[config.mk]
export PLATFORM = asap7
export DESIGN_NAME = instruction_fetch
export DESIGN_NICKNAME = d
export VERILOG_FILES = /design/src/rtl/fetch_pkg.sv /design/src/rtl/fetch_fifo.sv /design/src/rtl/instruction_fetch.sv
export SDC_FILE = /design/constraint.sdc
export NUM_CORES = 1
export LEC_CHECK = 0
export ABC_AREA = 0
export BUFFER_PORTS_ARGS = -buffer_cell BUFx3_ASAP7_75t_R
export CAP_MARGIN = 5
export CORE_ASPECT_RATIO = 1.5
export CORE_MARGIN = 1.5
export CORE_UTILIZATION = 56
export CORNER = TC
export DETAILED_ROUTE_END_ITERATION = 8
export PLACE_DENSITY_LB_ADDON = 0.12
export SLEW_MARGIN = 10
export SYNTH_ARGS = -nofsm -noshare
export SYNTH_HDL_FRONTEND = slang
export SYNTH_SLANG_ARGS = --single-unit
[constraint.sdc]
# times in ps, capacitances in fF
create_clock -name clock -period 990 [get_ports clock]
set_clock_uncertainty 20 [all_clocks]
set_input_delay 148.5 -clock clock [delete_from_list [all_inputs] [get_ports clock]]
set_output_delay 148.5 -clock clock [all_outputs]
set_load 1 [all_outputs]
[src/rtl/fetch_pkg.sv]
// Shared types for the instruction fetch stage: buffered entry layout and fetch state.
package fetch_pkg;

    localparam int INSTR_BYTES = 2;

    typedef struct packed {
        logic [15:0] pc;
        logic [15:0] word;
    } fetch_entry_t;

    typedef enum logic [1:0] {
        F_RUN,
        F_HALTED,
        F_FAULT
    } fetch_state_t;

endpackage

[src/rtl/fetch_fifo.sv]
// Circular prefetch buffer of {pc,word} entries. Flush beats push and pop.
// When empty, the head output keeps showing the last entry that was popped.
module fetch_fifo
    import fetch_pkg::*;
#(
    parameter int DEPTH = 2
) (
    input  logic         clock,
    input  logic         reset,
    input  logic         push,
    input  logic         pop,
    input  logic         flush,
    input  fetch_entry_t din,
    output fetch_entry_t head,
    output logic         empty,
    output logic         full
);

    localparam int PW = (DEPTH > 1) ? $clog2(DEPTH) : 1;
    localparam int CW = $clog2(DEPTH + 1);

    fetch_entry_t   mem_q [DEPTH];
    fetch_entry_t   mem_d [DEPTH];
    fetch_entry_t   last_q, last_d;
    logic [PW-1:0]  wr_ptr_q, wr_ptr_d;
    logic [PW-1:0]  rd_ptr_q, rd_ptr_d;
    logic [CW-1:0]  count_q, count_d;
    logic           do_push, do_pop;

    // Pointers wrap at DEPTH, which need not be a power of two.
    function automatic logic [PW-1:0] ptr_inc(input logic [PW-1:0] p);
        if (p == PW'(DEPTH - 1)) return '0;
        return p + 1'b1;
    endfunction

    assign empty = (count_q == '0);
    assign full  = (count_q == CW'(DEPTH));
    assign head  = empty ? last_q : mem_q[rd_ptr_q];

    // Next-state for storage, pointers, occupancy and the held head value.
    always_comb begin
        mem_d    = mem_q;
        last_d   = last_q;
        wr_ptr_d = wr_ptr_q;
        rd_ptr_d = rd_ptr_q;
        count_d  = count_q;
        do_pop   = pop && !empty;
        do_push  = push && (!full || do_pop);
        if (flush) begin
            wr_ptr_d = '0;
            rd_ptr_d = '0;
            count_d  = '0;
        end else begin
            if (do_push) begin
                mem_d[wr_ptr_q] = din;
                wr_ptr_d        = ptr_inc(wr_ptr_q);
            end
            if (do_pop) begin
                last_d   = mem_q[rd_ptr_q];
                rd_ptr_d = ptr_inc(rd_ptr_q);
            end
            if (do_push && !do_pop) count_d = count_q + 1'b1;
            else if (!do_push && do_pop) count_d = count_q - 1'b1;
        end
    end

    // Control state and the visible held value return to zero on reset.
    always_ff @(posedge clock or posedge reset) begin
        if (reset) begin
            wr_ptr_q <= '0;
            rd_ptr_q <= '0;
            count_q  <= '0;
            last_q   <= '0;
        end else begin
            wr_ptr_q <= wr_ptr_d;
            rd_ptr_q <= rd_ptr_d;
            count_q  <= count_d;
            last_q   <= last_d;
        end
    end

    // Entry storage carries no reset; only slots behind valid pointers are ever read.
    always_ff @(posedge clock) begin
        mem_q <= mem_d;
    end

endmodule

[src/rtl/instruction_fetch.sv]
// Fetch stage: drives the instruction memory address from the PC, buffers
// fetched {pc,word} pairs and hands them to decode with valid/ready.
module instruction_fetch
    import fetch_pkg::*;
#(
    parameter int MEM_BYTES  = 64,
    parameter int RESET_PC   = 0,
    parameter int FIFO_DEPTH = 2
) (
    input  logic        clock,
    input  logic        reset,
    output logic [15:0] imem_addr,
    input  logic [15:0] imem_word,
    input  logic        redirect_valid,
    input  logic [15:0] redirect_pc,
    input  logic        halt,
    output logic        ir_valid,
    input  logic        ir_ready,
    output logic [15:0] ir_word,
    output logic [15:0] ir_pc,
    output logic        fault
);

    logic [15:0]  fetch_pc_q, fetch_pc_d;
    logic         fault_q, fault_d;
    logic [15:0]  pc_plus;
    logic         push, pop;
    logic         fifo_empty, fifo_full;
    fetch_state_t state;
    fetch_entry_t fifo_din, fifo_head;

    // A latched fault outranks halt; otherwise halt simply suspends fetching.
    always_comb begin
        if (fault_q)   state = F_FAULT;
        else if (halt) state = F_HALTED;
        else           state = F_RUN;
    end

    assign imem_addr = fetch_pc_q;
    assign pop       = ir_valid && ir_ready;
    assign push      = (state == F_RUN) && !redirect_valid && (!fifo_full || pop);
    assign fifo_din  = '{pc: fetch_pc_q, word: imem_word};
    assign pc_plus   = fetch_pc_q + 16'(INSTR_BYTES);

    // Next PC and fault: redirect wins, bad targets latch the fault and keep the PC.
    always_comb begin
        fetch_pc_d = fetch_pc_q;
        fault_d    = fault_q;
        if (redirect_valid) begin
            if (!redirect_pc[0] && (redirect_pc < 16'(MEM_BYTES))) fetch_pc_d = redirect_pc;
            else                                                  fault_d    = 1'b1;
        end else if (push) begin
            fetch_pc_d = (pc_plus == 16'(MEM_BYTES)) ? 16'h0000 : pc_plus;
        end
    end

    // PC and sticky fault registers.
    always_ff @(posedge clock or posedge reset) begin
        if (reset) begin
            fetch_pc_q <= 16'(RESET_PC);
            fault_q    <= 1'b0;
        end else begin
            fetch_pc_q <= fetch_pc_d;
            fault_q    <= fault_d;
        end
    end

    fetch_fifo #(.DEPTH(FIFO_DEPTH)) u_fifo (
        .clock (clock),
        .reset (reset),
        .push  (push),
        .pop   (pop),
        .flush (redirect_valid),
        .din   (fifo_din),
        .head  (fifo_head),
        .empty (fifo_empty),
        .full  (fifo_full)
    );

    assign ir_valid = !fifo_empty;
    assign ir_word  = fifo_head.word;
    assign ir_pc    = fifo_head.pc;
    assign fault    = fault_q;

endmodule
==> results.yml, run 1 <==
detailed_routing:
  vias_per_cell: 6.553
  wl_um: 1623
  drc_errors: 0
  drtPass1Iterations: 2
  route.vias.total: 5852
  wl_per_cell_um: 1.817
  drt_iter0_markers: 138
  drtAntennaViolNets: 0
floorplan:
  ios: 87
  die_w_um: 13.03
  die_h_um: 18.05
  core_um2: 148.4
  fp.dieArea_um2: 235.3
  start_util_pct: 57.01
  rows: 55
synth:
  synth_seq_cells: 117
  yosys.area_share.simple_pct: 23.62
  synth_largest_area_cell: "DFFASRHQNx1"
  synth_area_leaders: "DFFASRHQNx1 (24%), DFFHQNx1 (22%), AO21x1 (12%)"
  synth_cells: 650
  ys_types: 26
  synth_area_um2: 84.58
  ys_warn_count: 1
  synth_compound_gate_area_share_pct: 23.43
  synth_ff_type: "DFFHQNx1"
  async_reset_ff_share_pct: 45.30
  yosysSeqAreaShare_pct: 45.82
  ys_top_cells_by_count: "AO21x1 (117), NOR2x1 (90), OA21x2 (70)"
  synth_top_area_share_pct: 23.75
  synth_xor_area_share_pct: 0.3792
  synthAdderAreaFrac_pct: 0
  syn_area_per_cell_um2: 0.1301
  synth.most_common_cell: "AO21x1"
  synth_comb_area_leader: "simple AND/OR/NAND/NOR gates"
cts:
  h-tree-depth: 4
  cts_resized: 0
  root_buffer: "BUFx4"
  postCtsSetupRepairBufs: 0
  clock_tree.buffer_depth: 2
  postCtsHoldBufs: 0
  tritoncts.num_buffers: 17
  clock_latency_ps: 84
  clock-sinks: 117
  cts_tree: "done"
  clkSlewWorstSetupHoldPaths_ps: 15
critical_path:
  ff2ff_path_depth: 6
  critical_path.max_fanout: 38
  endpoint: "ir_word[0]"
  worstSetupEndpointType: "output port"
  required_ps: 822
  critPathLaunchType: "flop"
  worst_r2r_endpoint: "u_fifo.last_q[27]"
  r2r_setup_slack_ps: 495
  crit_arrival_ps: 437
  timing.rr.start: "u_fifo.count_q[0]"
  critPathLaunch: "u_fifo.rd_ptr_q"
  crit_type: "reg -> out"
placed_design:
  hpwl_um: 1130
  placed_cells: 861
  place_area_um2: 94.74
  numPortBuffers: 86
  gp_congestion: 0.5297
  pre_cts_slack_ps: 469.3
timing:
  max_freq_mhz: 1652
  min_period_over_period_pct: 61.16
  hold_viol_final: 0
  rsz0062_at_grt: "no"
  min_period_ps: 605.5
  tightest_slew_ps: 249.6
  setup-violations-final: 0
  slew_violations: 0
  setup-tns-final_ps: 0
  setup_ws_ps: 384.5
  relSlewSlack_pct: 21.99
  holdWs_ps: 44.57
final_layout:
  diodes: 0
  drive_gt1_share_pct: 30.40
  syn2layout_area_growth_pct: 19.50
  multi_input_area_um2: 40.11
  finalNonFillerCells: 893
  final_nets: 807
  design_area_um2: 101.1
  fill_cells: 798
  regArea_um2: 38.75
grt:
  grt_pass1_wl_um: 2635
  first_global_vias: 5548
  grt.total_usage_pct: 8.612
  gr-total-overflow: 0
  grt_max_degree: 69
power_and_ir_drop:
  power_density_mw_per_mm2: 3822
  p_leak_uw: 0.09076
  ir_drop_v: 0.001785
job:
  maxCapViolations: 0
min_path:
  hold_class: "reg -> reg"
  min_path_cells: 1
run_status:
  outcome: "completed"
## cell families (layout without fill, tap and decap cells)
group / count (synthesis) / count (layout)
other: 1 / 53
xor gates and xnor gates: 2 / 2
DFF: 117 / 117
AOI/OAI and AO/OA: 207 / 207
and+or+nand+nor: 226 / 226
buffers and inverters: 97 / 178
## registers in the layout, summed over array words and instances, names as in the netlist
register / flops
fault: 1
u_fifo.count_q: 2
u_fifo.mem_q: 64
u_fifo.last_q: 32
imem_addr: 16
u_fifo.wr_ptr_q: 1
u_fifo.rd_ptr_q: 1
## worst max-delay path, cell delays in order, from the launching register on
cell,delay (ps)
DFFASRHQNx1,161
BUFx3,88
OA21x2,45
AO21x1,22
BUFx3,20
## layout by cell type (no fill, tap or decap), drive strengths merged
cell type / count
AND4: 3
OR4: 8
OA211: 1
TIEHI: 53
AND2: 22
AO22: 7
OR2: 18
OR3: 12
OAI21: 6
AO32: 3
OA21: 70
AOI21: 3
DFFASRHQN: 53
DFFHQN: 64
NOR2: 90
AND3: 16
AO21: 117
NAND2: 56
INV: 62
BUF: 116
XNOR2: 2
OR5: 1
## cell type report
cell class | instances | area share, %
Sequential cell | 117 | 38.34
Clock buffer | 26 | 5.770
Timing Repair Buffer | 90 | 7.790
Clock inverter | 6 | 0.4905
Tie cell | 53 | 2.294
Multi-Input combinational cell | 435 | 39.69
Inverter | 56 | 2.452
Tap cell | 110 | 3.174
## through the flow
stage / total power [uW] / util, %
after floorplan: 187.4 / -
after global placement: 200.0 / 63.86
after detailed placement: 200.9 / 63.86
after CTS: 387.4 / 68.13
after global routing: 395.2 / 68.13
final: 386.3 / 68.13
## power by group
part	leakage (uW)	internal [uW]	switching [uW]
Sequential	0.0240	141	8.09
Combinational	0.0573	28.7	19.7
Clock	0.00941	126	62.2
Total	0.0908	296	89.9
## worst min-delay path by stage
stage	endpoint	start	slack, ps
finish	imem_addr[0]	imem_addr[0]	45
floorplan	imem_addr[0]	imem_addr[0]	40
detailed placement	imem_addr[0]	imem_addr[0]	45
global placement	imem_addr[0]	imem_addr[0]	44
CTS	imem_addr[0]	imem_addr[0]	45
global route	imem_addr[0]	imem_addr[0]	48
## routing by layer
metal	GRT usage (%)	wire length, um
M3	18.82	868
M7	0	0
M6	0	0
M2	17.68	575
M5	2.256	42
M4	3.051	136
Power figures use the tool's default switching activity.
==> run 2: changes to the inputs <==
==> constraint.sdc (replaced) <==
# times in ps, capacitances in fF
create_clock -name clock -period 610 [get_ports clock]
set_clock_uncertainty 20 [all_clocks]
set_input_delay 91.5 -clock clock [delete_from_list [all_inputs] [get_ports clock]]
set_output_delay 91.5 -clock clock [all_outputs]
set_load 1 [all_outputs]
==> results.yml, run 2 (synthesis gave the netlist of run 1 again) <==
min_path:
  hold_start: "imem_word[11]"
  whs_endpoint: "u_fifo.mem_q[43]"
  hold_class: "in -> reg"
  min_path_cells: 2
power_and_ir_drop:
  power_density_mw_per_mm2: 6031
  clkPwrFrac_pct: 47.3
  p_comb_share_pct: 12.9
  p_leak_uw: 0.09075
  sw_frac_of_total_pct: 23.53
  ir_drop_v: 0.002545
  p_sw_uw: 143.2
  internal_power_uw: 465.3
  seqPwrFrac_pct: 39.8
final_layout:
  fill_cells: 837
  top_register: "u_fifo.mem_q"
  largest_reg_flops: 64
  regArea_um2: 38.75
  diodes: 0
  layout_commonest_cell: "AO21x1"
  final_cell_mix: "AO21x1 (117), NOR2x1 (90), BUFx3 (89)"
  syn2layout_area_growth_pct: 19.32
  multi_input_area_um2: 40.11
  final_nets: 808
  drive_gt1_share_pct: 30.48
cts:
  root_buffer: "BUFx4"
  postCtsSetupRepairBufs: 0
  cts_tree: "done"
  clock_latency_ps: 83
  clock-sinks: 117
  clkSlewWorstSetupHoldPaths_ps: 14
  clock_tree.buffer_depth: 2
  tritoncts.num_buffers: 17
  postCtsHoldBufs: 0
  cts_resized: 0
  h-tree-depth: 4
critical_path:
  timing.rr.start: "u_fifo.count_q[1]"
  critical_path.max_fanout: 41
  crit_type: "reg -> out"
  required_ps: 499
  worstSetupEndpointType: "output port"
  r2r_setup_slack_ps: 214
  ff2ff_path_depth: 6
  worst_r2r_endpoint: "u_fifo.mem_q[60]"
  critPathLaunchType: "flop"
  crit_arrival_ps: 382
detailed_routing:
  route.vias.total: 5906
  drtPass1Iterations: 2
  drt_iter0_markers: 50
  vias_per_cell: 6.606
  drtAntennaViolNets: 0
  wl_um: 1615
  drc_errors: 0
  wl_per_cell_um: 1.806
timing:
  min_period_ps: 493.3
  setup-violations-final: 0
  max_freq_mhz: 2027
  hold_viol_final: 0
  holdWs_ps: 10.21
  rsz0062_at_grt: "no"
  slew_violations: 0
  relSlewSlack_pct: 16.63
  setup-tns-final_ps: 0
  tightest_slew_ps: 266.8
  min_period_over_period_pct: 80.86
grt:
  grt.total_usage_pct: 8.531
  first_global_vias: 5556
  gr-total-overflow: 0
  grt_max_degree: 67
  grt_pass1_wl_um: 2645
floorplan:
  die_w_um: 13.03
  fp.dieArea_um2: 235.3
  ios: 87
  rows: 55
  die_h_um: 18.05
  start_util_pct: 57.01
  core_um2: 148.4
placed_design:
  numPortBuffers: 86
  gp_congestion: 0.5318
  hpwl_um: 1130
run_status:
  outcome: "completed"
job:
  maxCapViolations: 0
run 2: changes by cell type in the layout (fill, tap and decap cells not counted), sizes merged:
cell | previous run | this run
INV | 62 | 63
run 2: critical path: stages (launching register included):
cell and delay, ps:
DFFASRHQNx1 82, NAND2x1 74, BUFx6f 52, NOR2x1 22
AO21x1 25, BUFx3 19
run 2: worst max path at each step:
stage,startpoint,end,slack [ps]
final,u_fifo.count_q[0],ir_word[0],117
after global routing,u_fifo.count_q[0],ir_pc[14],104
after CTS,u_fifo.count_q[0],ir_pc[7],120
after detailed placement,ir_ready,u_fifo.mem_q[58],187
after global placement,ir_ready,u_fifo.mem_q[57],192
after floorplan,ir_ready,u_fifo.mem_q[59],263
run 2: through the flow:
stage	power, uW	setup WS, ps	utilization (%)	instance area, um2	cells
floorplan	304.1	263.4	-	86.85	702
global placement	324.6	191.9	64.00	94.95	862
detailed placement	326.0	187.4	64.00	94.95	862
CTS	611.8	120.2	68.03	100.9	894
global route	623.3	104.0	68.03	100.9	894
finish	608.6	116.7	68.03	100.9	894
run 2: power groups by stage:
stage / Combinational (uW) / Sequential (uW) / Clock [uW]
after global placement: 77.6 / 247 / 0
after global routing: 83.1 / 243 / 297
after floorplan: 59.0 / 245 / 0
after CTS: 79.2 / 242 / 290
final: 78.8 / 242 / 288
after detailed placement: 78.7 / 247 / 0
run 2: cell type report:
class	count	area share (%)
timing repair buffer	91	8.003
clock inverter	7	0.5779
multi-input combinational	435	39.74
tap	110	3.178
sequential	117	38.40
inverter	56	2.456
clock buffer	25	5.345
tie	53	2.297
run 2: metal layers:
layer / wire, um / part of all wire, % / GRT usage [%] / up-vias
M7: 0 / 0 / 0 / -
M3: 875 / 54 / 18.73 / 297
M6: 0 / 0 / 0 / 0
M5: 35 / 2.2 / 2.000 / 0
M4: 133 / 8.2 / 3.290 / 51
M1: - / - / - / 2326
M2: 571 / 35 / 17.36 / 3232
